--- src/rtl/r5fp_div_issue_pkg.sv ---
// Shared types for the R5FP divide issue/return path: float control word,
// queued divide request payload and issue controller state encoding.
package r5fp_div_issue_pkg;

  localparam int unsigned FP_W      = 65;
  localparam int unsigned DIV_TAG_W = 5;

  typedef struct packed {
    logic [2:0] rnd;
    logic       tininess;
    logic [4:0] flags;
  } float_ctrl_t;

  typedef struct packed {
    logic [FP_W-1:0]      a;
    logic [FP_W-1:0]      b;
    logic                 is_single;
    float_ctrl_t          fctrl;
    logic [DIV_TAG_W-1:0] tag;
  } div_req_t;

  typedef enum logic [1:0] {
    IDLE  = 2'd0,
    BUSY  = 2'd1,
    DRAIN = 2'd2
  } div_issue_state_t;

endpackage

--- src/rtl/r5fp_div_req_fifo.sv ---
// In-order circular queue of divide requests; head is always presented.
module r5fp_div_req_fifo
  import r5fp_div_issue_pkg::*;
#(
  parameter int unsigned DEPTH = 2
) (
  input  logic                   clk,
  input  logic                   rst_n,
  input  logic                   i_clear,
  input  logic                   i_push,
  input  div_req_t               i_req,
  input  logic                   i_pop,
  output div_req_t               o_head,
  output logic [$clog2(DEPTH):0] o_count
);

  localparam int unsigned PTR_W = $clog2(DEPTH);

  div_req_t         r_mem [DEPTH];
  logic [PTR_W-1:0] r_wr_ptr;
  logic [PTR_W-1:0] r_rd_ptr;
  logic [PTR_W:0]   r_count;

  // Pointers wrap naturally because DEPTH is a power of two.
  always_ff @(posedge clk or negedge rst_n) begin
    if (!rst_n) begin
      r_wr_ptr <= '0;
      r_rd_ptr <= '0;
      r_count  <= '0;
      for (int i = 0; i < DEPTH; i++) begin
        r_mem[i] <= '0;
      end
    end else if (i_clear) begin
      r_wr_ptr <= '0;
      r_rd_ptr <= '0;
      r_count  <= '0;
    end else begin
      if (i_push) begin
        r_mem[r_wr_ptr] <= i_req;
        r_wr_ptr        <= r_wr_ptr + 1'b1;
      end
      if (i_pop) begin
        r_rd_ptr <= r_rd_ptr + 1'b1;
      end
      case ({i_push, i_pop})
        2'b10:   r_count <= r_count + 1'b1;
        2'b01:   r_count <= r_count - 1'b1;
        default: r_count <= r_count;
      endcase
    end
  end

  assign o_head  = r_mem[r_rd_ptr];
  assign o_count = r_count;

endmodule

--- src/rtl/r5fp_div_issue.sv ---
// Issue/return controller around R5FP_div_seq: queues requests, strobes the
// divider one op at a time, and holds each result for writeback.
module r5fp_div_issue
  import r5fp_div_issue_pkg::*;
#(
  parameter int unsigned DEPTH = 2,
  parameter int unsigned TAG_W = DIV_TAG_W
) (
  input  logic              clk,
  input  logic              rst_n,
  input  logic              flush,
  input  logic              req_valid,
  output logic              req_ready,
  input  logic [FP_W-1:0]   req_a,
  input  logic [FP_W-1:0]   req_b,
  input  logic              req_is_single,
  input  float_ctrl_t       req_fctrl,
  input  logic [TAG_W-1:0]  req_tag,
  output logic              div_strobe_in,
  output logic [FP_W-1:0]   div_a_in,
  output logic [FP_W-1:0]   div_b_in,
  output logic              div_is_single_in,
  output float_ctrl_t       div_fctrl_in,
  input  logic              div_valid_out,
  input  logic [FP_W-1:0]   div_result_out,
  input  float_ctrl_t       div_fctrl_out,
  output logic              rsp_valid,
  input  logic              rsp_ready,
  output logic [FP_W-1:0]   rsp_result,
  output float_ctrl_t       rsp_fctrl,
  output logic              rsp_is_single,
  output logic [TAG_W-1:0]  rsp_tag
);

  localparam int unsigned CNT_W = $clog2(DEPTH) + 1;

  div_issue_state_t r_state;
  div_issue_state_t w_state_nxt;
  logic             w_strobe_nxt;
  logic             w_push;
  logic             w_pop;
  logic             w_capture;
  logic             w_can_issue;
  div_req_t         w_req;
  div_req_t         w_head;
  logic [CNT_W-1:0] w_count;

  logic             r_strobe;
  logic             r_rsp_valid;
  logic [FP_W-1:0]  r_rsp_result;
  float_ctrl_t      r_rsp_fctrl;
  logic             r_rsp_is_single;
  logic [TAG_W-1:0] r_rsp_tag;

  assign req_ready = (w_count < CNT_W'(DEPTH));
  assign w_push    = req_valid && req_ready && !flush;

  always_comb begin
    w_req           = '0;
    w_req.a         = req_a;
    w_req.b         = req_b;
    w_req.is_single = req_is_single;
    w_req.fctrl     = req_fctrl;
    w_req.tag       = DIV_TAG_W'(req_tag);
  end

  r5fp_div_req_fifo #(
    .DEPTH (DEPTH)
  ) u_fifo (
    .clk     (clk),
    .rst_n   (rst_n),
    .i_clear (flush),
    .i_push  (w_push),
    .i_req   (w_req),
    .i_pop   (w_pop),
    .o_head  (w_head),
    .o_count (w_count)
  );

  // Only issue when the response register is free by the time the result returns.
  assign w_can_issue = (w_count != '0) && (!r_rsp_valid || rsp_ready) && !flush;

  always_comb begin
    w_state_nxt  = r_state;
    w_strobe_nxt = 1'b0;
    w_pop        = 1'b0;
    w_capture    = 1'b0;
    case (r_state)
      IDLE: begin
        if (w_can_issue) begin
          w_state_nxt  = BUSY;
          w_strobe_nxt = 1'b1;
        end
      end
      BUSY: begin
        if (div_valid_out) begin
          w_state_nxt = IDLE;
          if (!flush) begin
            w_capture = 1'b1;
            w_pop     = 1'b1;
          end
        end else if (flush) begin
          w_state_nxt = DRAIN;
        end
      end
      DRAIN: begin
        // The killed result is dropped; a request queued meanwhile may go straight out.
        if (div_valid_out) begin
          if (w_can_issue) begin
            w_state_nxt  = BUSY;
            w_strobe_nxt = 1'b1;
          end else begin
            w_state_nxt = IDLE;
          end
        end
      end
      default: w_state_nxt = IDLE;
    endcase
  end

  always_ff @(posedge clk or negedge rst_n) begin
    if (!rst_n) begin
      r_state  <= IDLE;
      r_strobe <= 1'b0;
    end else begin
      r_state  <= w_state_nxt;
      r_strobe <= w_strobe_nxt;
    end
  end

  // Response holding register; capture wins over a same-cycle drain.
  always_ff @(posedge clk or negedge rst_n) begin
    if (!rst_n) begin
      r_rsp_valid     <= 1'b0;
      r_rsp_result    <= '0;
      r_rsp_fctrl     <= '0;
      r_rsp_is_single <= 1'b0;
      r_rsp_tag       <= '0;
    end else if (flush) begin
      r_rsp_valid <= 1'b0;
    end else if (w_capture) begin
      r_rsp_valid     <= 1'b1;
      r_rsp_result    <= div_result_out;
      r_rsp_fctrl     <= div_fctrl_out;
      r_rsp_is_single <= w_head.is_single;
      r_rsp_tag       <= TAG_W'(w_head.tag);
    end else if (r_rsp_valid && rsp_ready) begin
      r_rsp_valid <= 1'b0;
    end
  end

  assign div_strobe_in    = r_strobe;
  assign div_a_in         = w_head.a;
  assign div_b_in         = w_head.b;
  assign div_is_single_in = w_head.is_single;
  assign div_fctrl_in     = w_head.fctrl;

  assign rsp_valid     = r_rsp_valid;
  assign rsp_result    = r_rsp_result;
  assign rsp_fctrl     = r_rsp_fctrl;
  assign rsp_is_single = r_rsp_is_single;
  assign rsp_tag       = r_rsp_tag;

endmodule

--- config.mk ---
export PLATFORM = asap7
export DESIGN_NAME = r5fp_div_issue
export DESIGN_NICKNAME = d
export VERILOG_FILES = /design/src/rtl/r5fp_div_issue_pkg.sv /design/src/rtl/r5fp_div_req_fifo.sv /design/src/rtl/r5fp_div_issue.sv
export SDC_FILE = /design/constraint.sdc
export NUM_CORES = 1
export LEC_CHECK = 0
export BUFFER_PORTS_ARGS = -buffer_cell BUFx3_ASAP7_75t_R
export CAP_MARGIN = 5
export CORE_MARGIN = 2
export CORE_UTILIZATION = 45
export CORNER = BC
export CTS_CLUSTER_SIZE = 10
export DETAILED_ROUTE_END_ITERATION = 8
export GPL_TIMING_DRIVEN = 0
export PLACE_DENSITY = 0.69
export SLEW_MARGIN = 10
export SYNTH_ARGS = -nofsm -noshare
export SYNTH_HDL_FRONTEND = slang
export SYNTH_SLANG_ARGS = --single-unit
--- constraint.sdc ---
# times in ps, capacitances in fF
create_clock -name clk -period 290 [get_ports clk]
set_clock_uncertainty 10 [all_clocks]
set_input_delay 58 -clock clk [delete_from_list [all_inputs] [get_ports clk]]
set_output_delay 58 -clock clk [all_outputs]
set_load 2 [all_outputs]
After elaboration in Yosys (flattened, before gate mapping)
Cells that the tools add are included.

cells by class
  reduce and logical (&&, ||, !) cells = 18
  $add $sub $neg = 4
  $lt $le $gt $ge = 4
  bitwise gates (word level) = 3
  multiplexer cells = 27
  eq/ne operators = 7

operators with widths
  kind                 count
  $mux 145             4
  $bwmux 290           1
  $demux 145 s1        1
  $mux 1               13
  $mux 2               5
  $logic_and 1x1->1    6
  $pmux 2 s3           1
  $reduce_bool 2->1    3
  $reduce_bool 3->1    2
  $eq 2x1->1 const B   2
  $eq 2x2->1 const B   2
  $ge 2x2->1 const B   2
  $ne 2x2->1 const B   2
  $not 1->2            2
  $pmux 2 s2           1
  $reduce_and 2->1     2
  $ne 3x3->1 const B   1
  $reduce_and 3->1     1
  $add 1x1->1 const B  2
  $add 2x1->2 const B  1
  $logic_not 1->1      2
  $logic_not 2->1      1
  $lt 2x1->1 const B   1
  $lt 2x2->1 const B   1
  4 further kinds      4

word-level totals
  input port bits = 225
  output and inout bits = 223
  bits in registers = 378

Logic depth before layout (Yosys ltp)
Gate-level depths: netlist of the first run.

  depth in word-level cells = 7
  depth in mapped cells = 7

Hierarchy
From an unflattened synthesis of the first run, not the netlist that was laid out.

second synthesis, totals
  cells, all modules = 1815
  area total of the unflattened synthesis = 271.013 sq um

modules (own cells, without submodules)
  module             area an instance (sq um)  cells an instance  instances  seq. area each (sq um)
  r5fp_div_req_fifo  213.830                   1427               1          111.450
  r5fp_div_issue     57.183                    388                1          31.843

Least setup slack after synthesis of the first run
Ideal clock, no wire load.

  kind = register -> output
  start point = register u_fifo.r_rd_ptr
  end point = output div_a_in[10]
  stages on the path, launching flop included = 8
  setup slack = 59.2 ps
  arrival time = 162.8 ps
  path through = DFFASRHQNx1 BUFx2 INVx2 BUFx3 BUFx3 BUFx6f AOI21x1 BUFx2

RTL lines
  item                    line                     text
  start, declared         r5fp_div_req_fifo.sv:21  logic [PTR_W-1:0] r_rd_ptr;
  start signal, assigned  r5fp_div_req_fifo.sv:43  r_rd_ptr <= r_rd_ptr + 1'b1;
  end, declared           r5fp_div_issue.sv:20     output logic [FP_W-1:0] div_a_in,

==> impl_metrics.py, run 1 <==
metrics = {
    "drt": {
        "avgRoutedWirePerCell_um": 2.40,
        "ant_nets": 0,
        "vias": 21000,
        "wl_m2_um": 2690,
        "first_iter_violations": 428,
        "route.m4.wl_um": 1090,
        "post-route-drc-count": 0,
        "vias_per_cell": 6.60,
        "wl_um": 7640,
        "m3WireLength_um": 3470,
        "dr.pass1.iters": 4,
    },
    "placed_design": {
        "dpl.hpwl_um": 5520,
        "gp_congestion": 0.564,
        "buffer_ports.inserted": 447,
        "placed_area_um2": 331,
        "dp_slack_ps": 17.4,
        "dp.cells": 2786,
    },
    "timing": {
        "holdWs_ps": 4.13,
        "hold_viol": 0,
        "finalCritPeriodShare_pct": 106,
        "rsz0062_at_grt": "yes",
        "worstMarginPinSlew_ps": 401,
        "fmax_mhz": 3270,
        "setup_viol": 110,
        "layout_min_cycle_time_ps": 306,
        "fin_tns_setup_ps": -1229,
        "final-max-slew-violation-count": 66,
        "relSlewSlack_pct": -25.4,
        "setup_ws_ps": -16.2,
    },
    "floorplan": {
        "fp.dieArea_um2": 809,
        "floorplan.initialDensity_pct": 46.0,
        "rows": 89,
        "core_area_um2": 585,
        "boundaryPins": 448,
        "die_x_um": 28.5,
        "die_h_um": 28.5,
    },
    "setup_path": {
        "required_ps": 222,
        "reg2reg_to": "u_fifo.r_mem[56]",
        "cp_max_fo": 10,
        "end_kind": "output pin",
        "worst-setup-path-type": "flop to output pin",
        "r2r_slack_ps": 82,
        "arrival_ps": 238,
        "r2r_start": "u_fifo.o_count[1]",
        "critPathLaunch": "u_fifo.r_rd_ptr",
        "reg2reg_depth": 6,
        "endpoint": "div_b_in[33]",
        "critPathLaunchType": "flop",
    },
    "clock_network": {
        "cts.clk_slew.worst_paths_ps": 8,
        "cts_root_buf": "BUFx8",
        "cts_tree": "done",
        "clock_sinks": 378,
        "clockBufferDepth": 3,
        "clock_latency_ps": 74,
        "htree_levels": 2,
        "numCtsBuffers": 43,
    },
    "finish": {
        "fin_nets": 3224,
        "drive_gt1_share_pct": 47.4,
        "finalNonFillerCells": 3179,
        "n_fill_cell": 2941,
        "multi_input_area_um2": 99.7,
        "antenna_cells": 0,
        "final_util_pct": 65.1,
        "stdcell_area_um2": 381,
        "syn_to_final_growth_pct": 41.5,
        "seq_area_um2": 143,
    },
    "pwr": {
        "p_total_mw": 9.84,
        "ir_drop_mv": 7.20,
        "power_density_nw_per_um2": 25800,
        "p_leak_nw": 210,
    },
    "synthesis": {
        "synth_ff_type": "DFFASRHQNx1",
        "yosysMostFrequentCell": "DFFASRHQNx1",
        "synth_cell_types": 28,
        "synthArstFlopShare_pct": 100,
        "synth_top_area_share_pct": 53.3,
        "netlist_top_cells_area": "DFFASRHQNx1 53%, NOR2x1 9.4%, AO21x1 9.3%, AND2x2 7.1%, AOI21x1 6.2%",
        "yosys_warnings": 1,
        "yosys.area.top_type": "DFFASRHQNx1",
        "syn_inst": 1781,
        "synthTopCellsByCount": "378 x DFFASRHQNx1, 290 x NOR2x1, 285 x AO21x1, 217 x AND2x2, 184 x BUFx2",
        "synth-seq-cells": 378,
        "syn-cell-area_um2": 269,
        "synth_seq_area_share_pct": 53.3,
        "postSynthAreaPerCell_um2": 0.151,
    },
    "global_route": {
        "grt_pass1_vias": 19400,
        "grt_max_degree": 131,
        "grt-ovfl-total": 0,
        "grt.total_usage_pct": 11.0,
        "grt_pass1_wl_um": 11300,
    },
    "worst_hold_path": {
        "hp-class": "input port to flop",
    },
    "run_status": {
        "violations": "max-slew violations, negative setup slack",
        "status": "finished, violations left",
    },
    "flow_run": {
        "maxCapViolCount": 0,
    },
}
==> critical path, cell delays in order (launching register included) <==
cell	delay, ps
DFFASRHQNx1	43
BUFx6f	20
BUFx12f	17
BUFx6f	20
AND2x2	17
AOI21x1	8
BUFx2	14
BUFx3	13
==> timing repair <==
action / 4_1_cts / 5_1_grt
gates resized for setup: 135 / 119
setup endpoints to repair: 139 / 139
setup buffers: 1 / 9
pin swaps: 0 / 18
gates cloned: 1 / 9
hold buffers: 363 / 3
hold endpoints to repair: 414 / 3
==> power by group <==
group	internal [mW]	switching [mW]	total [mW]
Combinational	2.40	1.73	4.13
Clock	1.33	0.802	2.13
Sequential	3.00	0.573	3.57
Total	6.73	3.10	9.84
==> cells by family (layout without fill, tap and decap cells) <==
family	count (synthesis)	in the layout	share of synthesized area, %
AO/OA/AOI/OAI	522	522	19.1
flip-flops	378	378	53.3
buffers and inverters	350	1193	10.2
XOR/XNOR	3	3	0.179
other	1	378	0.0163
AND/OR/NAND/NOR	527	527	17.2
==> registers in the layout, indices dropped and copies added (netlist names) <==
register	flops
u_fifo.r_mem	290
rsp_result	65
rsp_fctrl	9
rsp_tag	5
r_state	2
u_fifo.o_count	2
div_strobe_in	1
rsp_is_single	1
rsp_valid	1
u_fifo.r_rd_ptr	1
u_fifo.r_wr_ptr	1
==> placed cells by master (no fill, tap or decap) <==
cell,n
BUFx3,458
BUFx2,452
DFFASRHQNx1,378
TIEHIx1,378
NOR2x1,290
AO21x1,285
AND2x2,191
AOI21x1,142
BUFx6f,99
INVx1,93
AO21x2,86
BUFx16f,41
BUFx12f,29
AND2x4,26
NAND2x1,7
BUFx4f,7
BUFx8,6
OA211x2,5
XNOR2x2,3
AND3x1,3
AND4x2,3
AND4x1,2
INVx8,2
OR2x2,2
OA21x2,2
BUFx24,2
OR3x2,1
OA22x2,1
OR3x1,1
OA31x2,1
INVx4,1
INVx2,1
OR4x2,1
CKINVDCx12,1
BUFx10,1
==> per-layer routing <==
metal | track usage [%] | share of wire [%]
M7 | 0 | 0
M6 | 0 | 0
M5 | 3.23 | 5.1
M4 | 4.29 | 14
M3 | 21.2 | 45
M2 | 25.5 | 35
==> worst min-delay path by stage <==
| stage | startpoint | endpoint | slack, ps | depth (start not counted) |
|---|---|---|---|---|
| final | req_b[27] | u_fifo.r_mem[187] | 4 | 3 |
| after global routing | req_tag[1] | u_fifo.r_mem[146] | 0.09 | 3 |
| after CTS | req_a[12] | u_fifo.r_mem[237] | 0.04 | 3 |
| after detailed placement | rsp_result[36] | rsp_result[36] | 38 | 2 |
| after global placement | rsp_result[64] | rsp_result[64] | 38 | 2 |
| after floorplan | rst_n | div_strobe_in | 31 | 0 |
==> area by class of cell <==
type | instances | share of cell area [%]
clock inverters | 2 | 0.138
inverters | 96 | 1.14
clock buffers | 45 | 3.56
repair buffers | 837 | 19.1
plain buffers | 213 | 6.53
multi-input cells | 1052 | 26.2
well taps | 178 | 1.36
tie cells | 378 | 4.34
flip-flops and latches | 378 | 37.6
Power figures use the tool's default switching activity.
==> run 2: changes to the inputs <==
Settings changed: CORE_MARGIN 2 to not set, GPL_TIMING_DRIVEN 0 to not set.
Clock period 290 ps to 363 ps, I/O delays scaled along.
==> impl_metrics.py, run 2 (synthesis gave the netlist of run 1 again) <==
metrics = {
    "timing": {
        "rsz0062_at_grt": "no",
        "worstMarginPinSlew_ps": 159,
        "holdWs_ps": 4.60,
        "finalCritPeriodShare_pct": 95.7,
        "final-max-slew-violation-count": 0,
        "hold_viol": 0,
        "relSlewSlack_pct": 50.3,
        "setup_ws_ps": 15.7,
        "setup_viol": 0,
        "fin_tns_setup_ps": 0,
        "fmax_mhz": 2880,
        "layout_min_cycle_time_ps": 347,
    },
    "clock_network": {
        "htree_levels": 2,
        "cts.clk_slew.worst_paths_ps": 9,
        "clock_latency_ps": 71,
        "numCtsBuffers": 43,
        "cts_tree": "done",
        "clock_sinks": 378,
        "cts_root_buf": "BUFx8",
        "clockBufferDepth": 3,
    },
    "floorplan": {
        "boundaryPins": 448,
        "die_x_um": 26.5,
        "floorplan.initialDensity_pct": 45.4,
        "core_area_um2": 593,
        "rows": 90,
        "fp.dieArea_um2": 700,
        "die_h_um": 26.5,
    },
    "placed_design": {
        "buffer_ports.inserted": 447,
        "dp_slack_ps": 82.1,
        "placed_area_um2": 312,
        "gp_congestion": 0.586,
        "dpl.hpwl_um": 4390,
        "dp.cells": 2581,
    },
    "setup_path": {
        "r2r_start": "u_fifo.o_count[1]",
        "end_kind": "output pin",
        "cp_max_fo": 36,
        "worst-setup-path-type": "flop to output pin",
        "reg2reg_to": "u_fifo.r_mem[72]",
        "arrival_ps": 265,
        "r2r_slack_ps": 110,
        "reg2reg_depth": 5,
        "critPathLaunchType": "flop",
        "required_ps": 280,
    },
    "drt": {
        "vias_per_cell": 6.75,
        "wl_um": 6160,
        "post-route-drc-count": 0,
        "route.m4.wl_um": 761,
        "m3WireLength_um": 2870,
        "ant_nets": 0,
        "wl_m2_um": 2250,
        "avgRoutedWirePerCell_um": 2.27,
        "vias": 18300,
        "first_iter_violations": 411,
        "dr.pass1.iters": 5,
    },
    "global_route": {
        "grt.total_usage_pct": 10.4,
        "grt_pass1_vias": 16800,
        "grt-ovfl-total": 0,
        "grt_pass1_wl_um": 9440,
        "grt_max_degree": 142,
    },
    "worst_hold_path": {
        "hp-class": "input port to flop",
        "min_to": "u_fifo.r_mem[52]",
        "hp-start": "req_b[37]",
        "worst_hold_path.num_cells": 2,
    },
    "pwr": {
        "power_density_nw_per_um2": 22000,
        "p_leak_nw": 172,
        "ir_drop_mv": 5.27,
    },
    "finish": {
        "top_register": "u_fifo.r_mem",
        "antenna_cells": 0,
        "finalNonFillerCells": 2718,
        "drive_gt1_share_pct": 37.8,
        "fin_nets": 2761,
        "stdcell_area_um2": 337,
        "largest_reg_flops": 290,
        "syn_to_final_growth_pct": 25.1,
        "layout_commonest_cell": "BUFx3",
        "most-common-layout-cells": "476 x BUFx3, 378 x DFFASRHQNx1, 378 x TIEHIx1, 290 x NOR2x1, 285 x AO21x1",
    },
    "flow_run": {
        "maxCapViolCount": 0,
    },
    "run_status": {
        "status": "completed",
    },
}
[run 2: how the worst max path moves through the flow]
stage / start / end / slack, ps / cells after the start
2_1_floorplan: u_fifo.r_rd_ptr / div_a_in[10] / 118 / 7
3_3_place_gp: u_fifo.r_rd_ptr / div_a_in[41] / 84 / 4
3_5_place_dp: u_fifo.r_rd_ptr / div_a_in[41] / 82 / 4
4_1_cts: u_fifo.r_rd_ptr / div_a_in[41] / 4 / 4
5_1_grt: u_fifo.r_rd_ptr / div_b_in[6] / 2 / 5
6_report: u_fifo.r_rd_ptr / div_b_in[42] / 16 / 5
[run 2: repair_timing]
action                     in CTS  in global routing
resized for setup               0                 50
hold buffers                   68                 17
hold endpoints to repair      106                 21
setup endpoints to repair       0                 88
setup buffers                   0                  2
[run 2: cell type report]
cell class,count,area [µm²]
Clock buffer,45,13.6
Tap cell,180,5.25
Sequential cell,378,143
Fill cell,2941,256
Multi-Input combinational cell,1052,101
Inverter,96,4.32
Tie cell,378,16.5
Timing Repair Buffer,587,52.5
Clock inverter,2,0.525
[run 2: power by group]
group          switching, mW  internal, mW  leakage [nW]
Combinational           1.23          1.59           114
Sequential             0.482          2.39          43.3
Clock                  0.639          1.06          14.0
[run 2: routing by layer]
layer / track usage [%] / vias up / share of wire [%]
M1: - / 6670 / -
M2: 24.7 / 10100 / 36
M3: 19.8 / 1258 / 47
M4: 3.67 / 275 / 12
M5: 3.36 / 2 / 4.6
M6: 0 / 0 / 0
M7: 0 / - / 0
[run 2: per-stage QoR]
stage          util [%]  power (mW)
2_1_floorplan         -        4.94
3_3_place_gp       52.7        5.58
3_5_place_dp       52.7        5.61
4_1_cts            55.9        7.34
5_1_grt            56.8        7.62
6_report           56.8        7.39
[run 2: worst max-delay path, cell delays in order, from the launching register on]
cell,delay [ps]
DFFASRHQNx1,41
BUFx6f,19
BUFx24,21
AND2x4,37
AOI21x1,9
BUFx3,17
==> run 3: changes to the inputs <==
Clock period 363 ps to 430 ps, I/O delays scaled along.
==> impl_metrics.py, run 3 (synthesis gave the netlist of run 1 again) <==
metrics = {
    "floorplan": {
        "fp.dieArea_um2": 700,
        "die_h_um": 26.5,
        "rows": 90,
        "boundaryPins": 448,
        "core_area_um2": 593,
        "floorplan.initialDensity_pct": 45.4,
        "die_x_um": 26.5,
    },
    "clock_network": {
        "cts_root_buf": "BUFx8",
        "numCtsBuffers": 43,
        "htree_levels": 2,
        "cts.repair_timing.setup_buffer_count": 0,
        "cts_tree": "done",
        "cts.clk_slew.worst_paths_ps": 9,
        "clock_sinks": 378,
        "cts_resized": 0,
        "clock_latency_ps": 70,
        "clockBufferDepth": 3,
    },
    "setup_path": {
        "crit_path_cell_trace": "BUFx6f > BUFx16f > BUFx16f > AND2x2 > AOI21x1 > BUFx3",
        "path_depth": 6,
        "worstPathBufferInverterCount": 4,
        "critPathLaunch": "u_fifo.r_rd_ptr",
        "slowest_delay_ps": 53,
        "reg2reg_depth": 4,
        "required_ps": 334,
        "endpoint": "div_fctrl_in[6]",
        "cp_max_fo": 70,
        "r2r_slack_ps": 167,
        "end_kind": "output pin",
        "reg2reg_to": "u_fifo.r_mem[38]",
        "arrival_ps": 326,
        "critical_path.slowest_cell": "DFFASRHQNx1",
        "path_common_cell": "BUFx16f",
        "worst-setup-path-type": "flop to output pin",
        "r2r_start": "u_fifo.o_count[1]",
        "crit_family": "buffers and inverters",
        "critPathLaunchType": "flop",
    },
    "drt": {
        "first_iter_violations": 365,
        "avgRoutedWirePerCell_um": 2.29,
        "dr.pass1.iters": 4,
        "vias_per_cell": 6.79,
        "vias": 17800,
        "wl_um": 6020,
        "post-route-drc-count": 0,
        "ant_nets": 0,
    },
    "worst_hold_path": {
        "hp-class": "input port to flop",
    },
    "global_route": {
        "use_m4_pct": 4.27,
        "top_usage_layer": "M2",
        "gr-usage-m3_pct": 18.5,
        "grt-ovfl-total": 0,
        "grt_pass1_vias": 16600,
        "grt.total_usage_pct": 10.2,
        "use_m2_pct": 24.5,
        "grt_max_degree": 142,
        "grt_pass1_wl_um": 9200,
    },
    "pwr": {
        "p_leak_nw": 161,
        "p_total_mw": 6.11,
        "pwr-share-clk_pct": 22.7,
        "power_density_nw_per_um2": 18700,
        "p_sw_mw": 1.93,
        "sw_frac_of_total_pct": 31.7,
        "pwr-share-seq_pct": 39.6,
        "ir_drop_mv": 4.29,
        "comb_power_share_pct": 37.7,
        "p_int_mw": 4.17,
    },
    "timing": {
        "relSlewSlack_pct": 8.83,
        "finalCritPeriodShare_pct": 98.1,
        "fmax_mhz": 2370,
        "final-max-slew-violation-count": 0,
        "rsz0062_at_grt": "no",
        "worstMarginPinSlew_ps": 292,
        "setup_viol": 0,
        "fin_tns_setup_ps": 0,
        "layout_min_cycle_time_ps": 422,
        "hold_viol": 0,
    },
    "finish": {
        "syn_to_final_growth_pct": 21.2,
        "most-common-layout-cells": "472 x BUFx3, 378 x DFFASRHQNx1, 378 x TIEHIx1, 290 x NOR2x1, 285 x AO21x1",
        "seq_area_um2": 143,
        "layout_commonest_cell": "BUFx3",
        "stdcell_area_um2": 326,
        "n_fill_cell": 2984,
        "multi_input_area_um2": 98.2,
        "top_register": "u_fifo.r_mem",
        "drive_gt1_share_pct": 35.4,
        "fin_nets": 2669,
        "largest_reg_flops": 290,
        "antenna_cells": 0,
    },
    "run_status": {
        "status": "completed",
    },
    "flow_run": {
        "maxCapViolCount": 0,
    },
    "placed_design": {
        "buffer_ports.inserted": 447,
        "placed_area_um2": 311,
        "dpl.hpwl_um": 4280,
        "gp_congestion": 0.573,
    },
}
[run 3: changes by cell type in the layout (fill, tap and decap cells not counted)]
cell / before / now
BUFx2: 85 / 1
AND2x2: 173 / 217
AND2x4: 44 / 0
BUFx6f: 21 / 15
BUFx3: 476 / 472
BUFx8: 7 / 11
BUFx16f: 42 / 40
BUFx24: 1 / 0
CKINVDCx12: 1 / 0
[run 3: worst min path at each step]
stage / depth (start not counted) / to / start
after floorplan: 2 / u_fifo.r_mem[150] / u_fifo.r_mem[150]
after global placement: 2 / rsp_result[57] / rsp_result[57]
after detailed placement: 2 / rsp_result[44] / rsp_result[44]
after CTS: 2 / u_fifo.r_mem[123] / req_a[43]
after global routing: 2 / u_fifo.r_mem[212] / req_b[52]
final: 2 / rsp_valid / flush
[run 3: repair_timing]
action	4_1_cts	5_1_grt
endpoints found under the hold margin	0	1
setup endpoints to repair	0	75
hold buffers	0	1
[run 3: power groups by stage]
stage	clock network (mW)	logic, mW	registers, mW
floorplan	0	1.79	2.38
global placement	0	2.27	2.43
detailed placement	0	2.29	2.43
CTS	1.40	2.30	2.42
global route	1.45	2.41	2.45
finish	1.39	2.30	2.42
[run 3: layout make-up]
class / count / area share, %
Inverter: 96 / 1.32
Sequential cell: 378 / 44.0
Tie cell: 378 / 5.07
Clock buffer: 44 / 4.06
Tap cell: 180 / 1.61
Clock inverter: 1 / 0.0447
Multi-Input combinational cell: 1052 / 30.1
Timing Repair Buffer: 495 / 13.8
[run 3: stage by stage]
step           setup slack, ps  instances  util (%)  hold slack [ps]
6_report                  8.29       2624      55.0             13.6
5_1_grt                   7.36       2624      55.0             10.4
4_1_cts                   51.7       2617      54.7             9.43
3_5_place_dp               128       2572      52.5             37.9
3_3_place_gp               125       2572      52.5             37.9
2_1_floorplan              171       2158         -             39.4
[run 3: metal layers]
metal	wire [µm]	part of all wire [%]
M7	0	0
M6	0	0
M5	318	5.3
M4	810	13
M3	2680	44
M2	2220	37
